[config.mk]
export PLATFORM = asap7
export DESIGN_NAME = mul_add_sub_arbiter
export DESIGN_NICKNAME = d
export VERILOG_FILES = /design/src/rtl/mul_add_sub_arbiter.sv
export SDC_FILE = /design/constraint.sdc
export NUM_CORES = 1
export LEC_CHECK = 0
export BUFFER_PORTS_ARGS = -buffer_cell BUFx2_ASAP7_75t_R
export CAP_MARGIN = 20
export CORE_MARGIN = 1
export CORE_UTILIZATION = 49
export CORNER = TC
export CTS_BUF_LIST = BUFx8_ASAP7_75t_R BUFx16f_ASAP7_75t_R
export DETAILED_ROUTE_END_ITERATION = 10
export HOLD_SLACK_MARGIN = 15.0
export PLACE_DENSITY = 0.86
export SLEW_MARGIN = 20
export SYNTH_ARGS = -nofsm -noshare
export SYNTH_HDL_FRONTEND = slang
export SYNTH_SLANG_ARGS = --single-unit
[constraint.sdc]
# times in ps, capacitances in fF
create_clock -name clk -period 293 [get_ports clk]
set_input_delay 29.3 -clock clk [delete_from_list [all_inputs] [get_ports clk]]
set_output_delay 29.3 -clock clk [all_outputs]
set_load 3 [all_outputs]
[src/rtl/mul_add_sub_arbiter.sv]
// mul_add_sub_arbiter
//   Two-port round-robin arbiter and sequencer for a shared mulAddSub unit.
//   A job (a, b, c, op) is accepted from one requester, presented to the unit
//   with a single load strobe, held for LATENCY cycles, and the captured unit
//   result is returned with the requester ID over a valid/ready response.
//
// Ports
//   clk, rst_n                 clock, asynchronous active-low reset
//   reqN_valid / reqN_ready    job handshake for requester N (N = 0, 1)
//   reqN_a, reqN_b, reqN_c     signed operands: multiplier, multiplicand, addend
//   reqN_op                    1 = add c, 0 = subtract c
//   mas_load                   one-cycle load strobe to the unit
//   mas_multiplier/_multiplicand/_in3/_select   registered operands to the unit
//   mas_aluOut                 unit result (2*WIDTH bits)
//   rsp_valid / rsp_ready      response handshake
//   rsp_id, rsp_data           requester ID and result of the finished job
module mul_add_sub_arbiter #(
  parameter int WIDTH   = 4,
  parameter int LATENCY = 4
) (
  input  logic                      clk,
  input  logic                      rst_n,
  input  logic                      req0_valid,
  output logic                      req0_ready,
  input  logic signed [WIDTH-1:0]   req0_a,
  input  logic signed [WIDTH-1:0]   req0_b,
  input  logic signed [WIDTH-1:0]   req0_c,
  input  logic                      req0_op,
  input  logic                      req1_valid,
  output logic                      req1_ready,
  input  logic signed [WIDTH-1:0]   req1_a,
  input  logic signed [WIDTH-1:0]   req1_b,
  input  logic signed [WIDTH-1:0]   req1_c,
  input  logic                      req1_op,
  output logic                      mas_load,
  output logic signed [WIDTH-1:0]   mas_multiplier,
  output logic signed [WIDTH-1:0]   mas_multiplicand,
  output logic signed [WIDTH-1:0]   mas_in3,
  output logic                      mas_select,
  input  logic signed [2*WIDTH-1:0] mas_aluOut,
  output logic                      rsp_valid,
  input  logic                      rsp_ready,
  output logic                      rsp_id,
  output logic signed [2*WIDTH-1:0] rsp_data
);

  typedef enum logic [1:0] {IDLE, LOAD, WAIT, RESP} state_t;

  state_t                    r_state;
  state_t                    w_state_nxt;
  logic                      r_ptr;
  logic [3:0]                r_cnt;
  logic signed [WIDTH-1:0]   r_a;
  logic signed [WIDTH-1:0]   r_b;
  logic signed [WIDTH-1:0]   r_c;
  logic                      r_op;
  logic                      r_rsp_id;
  logic signed [2*WIDTH-1:0] r_rsp_data;

  logic w_any_vld;
  logic w_grant;
  logic w_grant_id;
  logic w_cnt_done;

  assign w_any_vld  = req0_valid | req1_valid;
  // Both valid: the pointer side wins; otherwise whichever one is valid.
  assign w_grant_id = (req0_valid & req1_valid) ? r_ptr : req1_valid;
  // rst_n gates the grant so ready stays low while reset is held, even
  // though the state register already reads IDLE.
  assign w_grant    = rst_n & (r_state == IDLE) & w_any_vld;
  assign w_cnt_done = (r_cnt == 4'(LATENCY - 1));

  always_comb begin
    w_state_nxt = r_state;
    req0_ready  = 1'b0;
    req1_ready  = 1'b0;
    mas_load    = 1'b0;
    rsp_valid   = 1'b0;
    case (r_state)
      IDLE: begin
        if (w_grant) begin
          req0_ready  = ~w_grant_id;
          req1_ready  = w_grant_id;
          w_state_nxt = LOAD;
        end
      end
      LOAD: begin
        mas_load    = 1'b1;
        w_state_nxt = WAIT;
      end
      WAIT: begin
        if (w_cnt_done) w_state_nxt = RESP;
      end
      RESP: begin
        rsp_valid = 1'b1;
        if (rsp_ready) w_state_nxt = IDLE;
      end
      default: w_state_nxt = IDLE;
    endcase
  end

  always_ff @(posedge clk or negedge rst_n) begin
    if (!rst_n) r_state <= IDLE;
    else        r_state <= w_state_nxt;
  end

  always_ff @(posedge clk or negedge rst_n) begin
    if (!rst_n) begin
      r_ptr <= 1'b0;
      r_cnt <= '0;
    end else begin
      if (w_grant) r_ptr <= ~w_grant_id;
      if (r_state == LOAD)      r_cnt <= '0;
      else if (r_state == WAIT) r_cnt <= r_cnt + 4'd1;
    end
  end

  // Operands change only at grant, so the unit sees them stable for the
  // whole job; the result is captured on the last WAIT cycle.
  always_ff @(posedge clk or negedge rst_n) begin
    if (!rst_n) begin
      r_a        <= '0;
      r_b        <= '0;
      r_c        <= '0;
      r_op       <= 1'b0;
      r_rsp_id   <= 1'b0;
      r_rsp_data <= '0;
    end else begin
      if (w_grant) begin
        r_a      <= w_grant_id ? req1_a  : req0_a;
        r_b      <= w_grant_id ? req1_b  : req0_b;
        r_c      <= w_grant_id ? req1_c  : req0_c;
        r_op     <= w_grant_id ? req1_op : req0_op;
        r_rsp_id <= w_grant_id;
      end
      if ((r_state == WAIT) && w_cnt_done) r_rsp_data <= mas_aluOut;
    end
  end

  assign mas_multiplier   = r_a;
  assign mas_multiplicand = r_b;
  assign mas_in3          = r_c;
  assign mas_select       = r_op;
  assign rsp_id           = r_rsp_id;
  assign rsp_data         = r_rsp_data;

endmodule

## Yosys cells after proc, flatten, opt, wreduce, memory -nomap -nowiden

Cells that the tools add are included.

| storage, ports and cells | value |
|---|---|
| register bits | 29 |
| input bits | 39 |
| output and inout bits | 26 |
| word-level logic and storage cells | 43 |

| cells by class | value |
|---|---|
| add/subtract/negate cells | 1 |
| equal/unequal tests | 7 |
| multiplexer cells | 17 |
| bitwise operators | 5 |
| reduce and logical (&&, ||, !) cells | 4 |

Operator list:

| cell | count |
|---|---|
| two-way mux 4 bit | 5 |
| two-way mux 1 bit | 8 |
| case mux 2 bit (4 select lines) | 1 |
| two-way mux 2 bit | 3 |
| != test 2 bit, second input constant | 3 |
| adder 4 x 1 -> 4 bit, second input constant | 1 |
| equality test 2 bit, second input constant | 2 |
| equality test 4 x 2 -> 1 bit, second input constant | 1 |
| bitwise AND 1 bit | 3 |
| AND reduction 3 bit | 1 |
| equality test 2 x 1 -> 1 bit, second input constant | 1 |
| zero test 2 bit | 1 |
| nonzero test 2 bit | 1 |
| logical AND 1 bit | 1 |
| inverter 1 bit | 1 |
| bitwise OR 1 bit | 1 |

## Depth between registers and ports, before layout

Gate-level depths: netlist of the first run.

| depth | value |
|---|---|
| depth after elaboration | 5 |
| mapped depth | 7 |
| mapped depth without buffers | 4 |

## Worst setup path before layout of the first run

Ideal clock, no wire load.

| timing | value |
|---|---|
| path kind | reg2reg |
| start point | register r_cnt[0] |
| end point | register r_rsp_data[6], in the netlist rsp_data[6] |
| library setup time | 18.8 ps |
| arrival | 225.5 ps |
| required time | 274.2 ps |
| setup slack | 48.7 ps |
| cell stages (with the launch flop) | 7 |
| path buffers | 2 |
| period minus slack after synthesis | 244.3 ps |
| cell sequence | DFFASRHQNx1 OR2x6 OR5x1 BUFx6f BUFx12f NAND2x1 OA21x2 |

| between the ends | value |
|---|---|
| longest elaborated chain between the ends | 2 |

Ends and longest elaborated chain:

| item | line | source |
|---|---|---|
| from (decl) | 52 | `logic [3:0] r_cnt;` |
| from (signal assigned) | 114 | `else if (r_state == WAIT) r_cnt <= r_cnt + 4'd1;` |
| equality test 4 x 2 -> 1 bit | 71 | `assign w_cnt_done = (r_cnt == 4'(LATENCY - 1));` |
| logical AND 1 bit | 136 | `if ((r_state == WAIT) && w_cnt_done) r_rsp_data <= mas_aluOut;` |
| to (signal assigned) | 136 |  |
| to (decl) | 58 | `logic signed [2*WIDTH-1:0] r_rsp_data;` |

No other way between the ends.
A chain may end at the register's enable or synchronous reset.

## Worst setup path after layout of the first run

| timing | value |
|---|---|
| start point | register r_state[0] |
| end point | output port req1_ready |

| between the ends | value |
|---|---|
| longest elaborated chain between the ends | 5 |

Ends and longest elaborated chain:

| item | line | source |
|---|---|---|
| from (decl) | 49 | `state_t r_state;` |
| from (signal assigned) | 104 | `else r_state <= w_state_nxt;` |
| zero test 2 bit * | 70, 79 |  |
| bitwise AND 1 bit (2 in a row) | 70 | `assign w_grant = rst_n & (r_state == IDLE) & w_any_vld;` |
| two-way mux 1 bit | 81 | `if (w_grant) begin` |
| two-way mux 1 bit * | 79 | `case (r_state)` |
| to (decl) | 30 | `output logic req1_ready,` |

Mark *: on every way between the ends. The rest lies on a longest branch, timed or not.

==> results.sh, run 1 <==
export IMPL_status="completed"
export IMPL_cp_max_fo=15
export IMPL_port_buffers=64
export IMPL_clk_latency_ps=46
export IMPL_num_rows=23
export IMPL_syn_to_final_growth_pct=50.2
export IMPL_start_util_pct=51.4
export IMPL_die_h_um=8.44
export IMPL_hold_end="rsp_data[3]$_DFFE_PN0P_"
export IMPL_m2_length_um=130
export IMPL_slew_violations=0
export IMPL_drcViolationCount=0
export IMPL_synthCells=126
export IMPL_placed_cell_area_sq_um=27.0
export IMPL_finalSetupViolCount=0
export IMPL_rsz0062_at_grt="no"
export IMPL_cts_max_level=2
export IMPL_hpwl_um=338
export IMPL_cts_buffers_inserted=5
export IMPL_clkTransAtPathRegs_ps=13
export IMPL_worstReg2RegEnd="rsp_data[0]$_DFFE_PN0P_"
export IMPL_grt_pass1_vias=1753
export IMPL_holdCritStartpoint="mas_aluOut[3]"
export IMPL_dr_pass1_iters=4
export IMPL_route_m4_wl_um=73
export IMPL_ys_ff_latch=29
export IMPL_powerDensity_nw_per_um2=22100
export IMPL_reg2reg_from="r_cnt[0]$_DFFE_PN0P_"
export IMPL_overflow=0
export IMPL_fin_setup_tns_ps=0
export IMPL_path_class="reg -> out"
export IMPL_final_common_cell="BUFx2"
export IMPL_p_leak_nw=21.1
export IMPL_clockBufferDepth=2
export IMPL_gp_congestion=0.522
export IMPL_fmax_mhz=3750
export IMPL_grt_pass1_wl_um=748
export IMPL_grt_max_degree=30
export IMPL_cp_data_arrival_time_ps=238
export IMPL_hp_class="in -> reg"
export IMPL_routed_wl_m3_um=224
export IMPL_synth_cell_types=26
export IMPL_drive_gt1_share_pct=55.0
export IMPL_yosysSeqAreaShare_pct=54.1
export IMPL_hold_depth=3
export IMPL_finalWirelength_um=470
export IMPL_reg2regPathDepth=5
export IMPL_finClkSkew_ps=1.75
export IMPL_io_pins=65
export IMPL_syn_area_sq_um=20.3
export IMPL_fin_crit_sh_pct=91.1
export IMPL_period_minus_slack_ps=267
export IMPL_design_core_area_sq_um=39.6
export IMPL_drt_iter0_drc=50
export IMPL_routedWlPerCell_um=1.55
export IMPL_via_per_inst=5.89
export IMPL_max_slew_margin_pct=64.2
export IMPL_cts_root_buf="BUFx8"
export IMPL_dr_total_vias=1791
export IMPL_nNetsFinal=298
export IMPL_syn_avg_cell_area_sq_um=0.161
export IMPL_critPathLaunchType="flop"
export IMPL_ir_drop_uv=7320
export IMPL_hold_viol=0
export IMPL_die_w_um=8.44
export IMPL_grt_usage_pct=8.76
export IMPL_cts_tree="done"
export IMPL_required_ps=264
export IMPL_cts_setup_buffers=0
export IMPL_layout_common_cells="BUFx2 (100), INVx1 (29), DFFASRHQNx1 (29), TIEHIx1 (29), AO222x2 (13)"
export IMPL_yosysWarnings=1
export IMPL_maxCapViolCount=0
export IMPL_reg2reg_slack_ps=43
export IMPL_clock_sinks=29
export IMPL_crit_path_end_kind="output pin"
export IMPL_tightest_slew_ps=115
export IMPL_antenna_cells=0
export IMPL_dieArea_sq_um=71.2
export IMPL_fin_area_sq_um=30.5
export IMPL_ant_nets=0
## synthesized netlist by cell type
library cell	instances	area (sq um)
AND2x2	1	0.0875
AND3x1	4	0.350
AND3x2	1	0.102
AO21x1	2	0.175
AO222x2	13	2.27
AO32x1	3	0.350
AOI21x1	2	0.233
BUFx12f	1	0.262
BUFx2	1	0.0729
BUFx4f	1	0.117
BUFx6f	4	0.583
DFFASRHQNx1	29	11.0
INVx1	29	1.27
INVx2	1	0.0583
NAND2x1	11	0.962
NOR2x1	1	0.0875
OA211x2	1	0.117
OA21x2	9	0.919
OAI21x1	3	0.350
OR2x2	1	0.0875
OR2x6	1	0.175
OR3x1	3	0.262
OR4x2	1	0.117
OR5x1	1	0.117
TIEHIx1	1	0.0437
XNOR2x2	1	0.160
## cells by family after synthesis
logic type	share of synthesized area [%]
other cells	0.215
buf+inv	11.6
flops	54.1
compound gates	21.7
xor+xnor	0.789
simple gates	11.5
## critical path, cell delays in order, from the launching register on
cell	delay [ps]
DFFASRHQNx1	64
AND3x2	38
AND3x2	52
BUFx2	35
## routing by layer
metal  share of wire (%)  vias up  GRT usage, %
M3                    48      156          16.4
M7                     0        -             0
M1                     -      666             -
M4                    16       43          6.00
M2                    28      926          16.3
M5                   8.7        0          4.98
M6                     0        0             0
## area by class of cell
cell class	count	area, sq um
clock buffers	5	0.875
inverters	30	1.33
tie cells	29	1.27
flip-flops and latches	29	11.0
repair buffers	105	7.73
well taps	46	1.34
multi-input cells	59	6.94
fillers	182	9.04
clock inverters	1	0.0583
## flip-flops by register name, summed over array words and instances (netlist names)
name and flops:
rsp_data 8, mas_in3 4, mas_multiplicand 4, mas_multiplier 4
r_cnt 4, r_state 2, mas_select 1, r_ptr 1
rsp_id 1
## metrics by stage
stage                     setup WS (ps)  util [%]  hold slack (ps)  total power [mW]  cells
final                              26.0      77.2             24.1             0.676    304
after global routing               18.6      77.2             23.4             0.698    304
after CTS                          5.68      77.1             23.7             0.676    304
after detailed placement           46.8      68.1             56.7             0.546    262
after global placement             52.3      68.1             56.6             0.541    262
after floorplan                    48.7         -             8.14             0.472    154
## what timing repair did
action / CTS / global route
hold buffers: 36 / 0
endpoints found under the setup margin: 0 / 1
gates resized for setup: 0 / 1
endpoints found under the hold margin: 51 / 0
## worst max path at each step
stage               slack (ps)  depth (start not counted)                    from                 endpoint
floorplan                   49                          6    r_cnt[0]$_DFFE_PN0P_  rsp_data[6]$_DFFE_PN0P_
global placement            52                          5    r_cnt[0]$_DFFE_PN0P_  rsp_data[6]$_DFFE_PN0P_
detailed placement          47                          5    r_cnt[0]$_DFFE_PN0P_  rsp_data[5]$_DFFE_PN0P_
CTS                          6                          3  r_state[0]$_DFFE_PN0P_               req1_ready
global route                19                          3  r_state[0]$_DFFE_PN0P_               req0_ready
finish                      26                          3  r_state[0]$_DFFE_PN0P_               req1_ready
## report_power, final
part           switching, mW  total [mW]  internal [mW]
Combinational          0.166       0.345          0.179
Clock                 0.0384      0.0970         0.0587
Sequential            0.0351       0.234          0.199
Total                  0.239       0.676          0.437
Note: power is estimated with default switching activity, not from simulation.
==> inputs of run 2 (changes only) <==
==> constraint.sdc (replaced) <==
# times in ps, capacitances in fF
create_clock -name clk -period 290 [get_ports clk]
set_input_delay 29 -clock clk [delete_from_list [all_inputs] [get_ports clk]]
set_output_delay 29 -clock clk [all_outputs]
set_load 3 [all_outputs]
==> results.sh, run 2 (synthesis results as in run 1) <==
export IMPL_grt_max_degree=30
export IMPL_route_m4_wl_um=64
export IMPL_final_common_cell="BUFx2"
export IMPL_syn_to_final_growth_pct=50.7
export IMPL_critPathMostFrequentCell="AND3x2"
export IMPL_reg2reg_slack_ps=41
export IMPL_fin_setup_tns_ps=0
export IMPL_hold_slack_ps=23.1
export IMPL_reg2reg_from="r_cnt[0]$_DFFE_PN0P_"
export IMPL_largest_reg_flops=8
export IMPL_drt_iter0_drc=26
export IMPL_clockBufferDepth=2
export IMPL_slew_violations=0
export IMPL_layout_common_cells="BUFx2 (100), INVx1 (30), DFFASRHQNx1 (29), TIEHIx1 (29), AO222x2 (13)"
export IMPL_cp_max_fo=15
export IMPL_finClkSkew_ps=1.75
export IMPL_grt_pass1_vias=1852
export IMPL_grt_usage_pct=9.21
export IMPL_pre_cts_slack_ps=45.4
export IMPL_hold_viol=0
export IMPL_dr_pass1_iters=2
export IMPL_finalSetupViolCount=0
export IMPL_maxCapViolCount=0
export IMPL_die_w_um=8.44
export IMPL_clock_sinks=29
export IMPL_clkTransAtPathRegs_ps=14
export IMPL_routed_wl_m3_um=250
export IMPL_grt_pass1_wl_um=794
export IMPL_reg2regPathDepth=5
export IMPL_m2_length_um=145
export IMPL_fin_crit_sh_pct=92.6
export IMPL_tightest_slew_ps=119
export IMPL_max_slew_margin_pct=62.8
export IMPL_num_rows=23
export IMPL_path_cells="AND3x2 -> AND3x2 -> BUFx2"
export IMPL_cp_startpoint="r_state[0]$_DFFE_PN0P_"
export IMPL_period_minus_slack_ps=269
export IMPL_clk_latency_ps=46
export IMPL_powerDensity_nw_per_um2=22600
export IMPL_crit_slowest_cell="DFFASRHQNx1"
export IMPL_worstReg2RegEnd="rsp_data[0]$_DFFE_PN0P_"
export IMPL_die_h_um=8.44
export IMPL_slowest_delay_ps=66
export IMPL_crit_path_end_kind="output pin"
export IMPL_cp_data_arrival_time_ps=240
export IMPL_cts_buffers_inserted=5
export IMPL_routedWlPerCell_um=1.63
export IMPL_overflow=0
export IMPL_crit_end="req1_ready"
export IMPL_path_class="reg -> out"
export IMPL_critPathLaunchType="flop"
export IMPL_fin_ws_ps=21.3
export IMPL_rsz0062_at_grt="no"
export IMPL_dieArea_sq_um=71.2
export IMPL_cts_root_buf="BUFx8"
export IMPL_drcViolationCount=0
export IMPL_hpwl_um=342
export IMPL_cts_setup_buffers=0
export IMPL_io_pins=65
export IMPL_antenna_cells=0
export IMPL_hp_class="in -> reg"
export IMPL_ant_nets=0
export IMPL_cts_tree="done"
export IMPL_gp_congestion=0.523
export IMPL_finalWirelength_um=500
export IMPL_port_buffers=64
export IMPL_fmax_mhz=3720
export IMPL_nNetsFinal=298
export IMPL_via_per_inst=5.92
export IMPL_required_ps=261
export IMPL_drive_gt1_share_pct=55.0
export IMPL_design_core_area_sq_um=39.6
export IMPL_cts_max_level=2
export IMPL_start_util_pct=51.4
export IMPL_status="completed"
export IMPL_ir_drop_uv=7500
export IMPL_p_leak_nw=21.1
export IMPL_dr_total_vias=1810
==> run 2: what timing repair did <==
| action | CTS | global route |
|---|---|---|
| hold endpoints to repair | 51 | 0 |
| setup endpoints to repair | 0 | 1 |
| hold buffers | 36 | 0 |
| resized for setup | 0 | 1 |
==> run 2: power breakdown <==
| group | total (mW) | switching, mW | internal (mW) |
|---|---|---|---|
| clock | 0.104 | 0.0430 | 0.0608 |
| sequential | 0.237 | 0.0367 | 0.201 |
| combinational | 0.351 | 0.169 | 0.181 |
| total | 0.692 | 0.249 | 0.443 |
==> run 2: critical path: cells and delay by family, from the launching register on <==
| family | cells | cell delay, ps |
|---|---|---|
| buffers and inverters | 1 | 35 |
| flip-flops | 1 | 66 |
| AND/OR/NAND/NOR | 2 | 89 |
==> run 2: area by class of cell <==
cell class                 instances  area (sq um)
clock inverter                     3         0.160
fill                             192          8.94
tie                               29          1.27
clock buffer                       5         0.875
timing repair buffer             105          7.73
multi-input combinational         59          6.94
sequential                        29          11.0
tap                               46          1.34
inverter                          30          1.33
==> run 2: how the worst min path moves through the flow <==
stage                   from                 endpoint  slack (ps)  cells after the start
2_1_floorplan          rst_n   mas_in3[0]$_DFFE_PN0P_           8                      0
3_3_place_gp   mas_aluOut[7]  rsp_data[7]$_DFFE_PN0P_          56                      2
3_5_place_dp   mas_aluOut[3]  rsp_data[3]$_DFFE_PN0P_          56                      2
4_1_cts        mas_aluOut[3]  rsp_data[3]$_DFFE_PN0P_          23                      3
5_1_grt        mas_aluOut[5]  rsp_data[5]$_DFFE_PN0P_          23                      3
6_report       mas_aluOut[3]  rsp_data[3]$_DFFE_PN0P_          23                      3
==> run 2: layer usage <==
metal / GRT usage (%) / part of all wire [%]
M3: 19.0 / 50
M2: 16.3 / 29
M4: 5.22 / 13
M5: 5.04 / 8.0
M7: 0 / 0
M6: 0 / 0
==> run 2: through the flow <==
stage                     cell area [sq um]  cells  total power [mW]  util, %
after floorplan                        21.5    154             0.477        -
after CTS                              30.6    306             0.689     77.4
after global placement                 27.0    262             0.547     68.1
after detailed placement               27.0    262             0.553     68.1
after global routing                   30.6    306             0.713     77.4
final                                  30.6    306             0.692     77.4
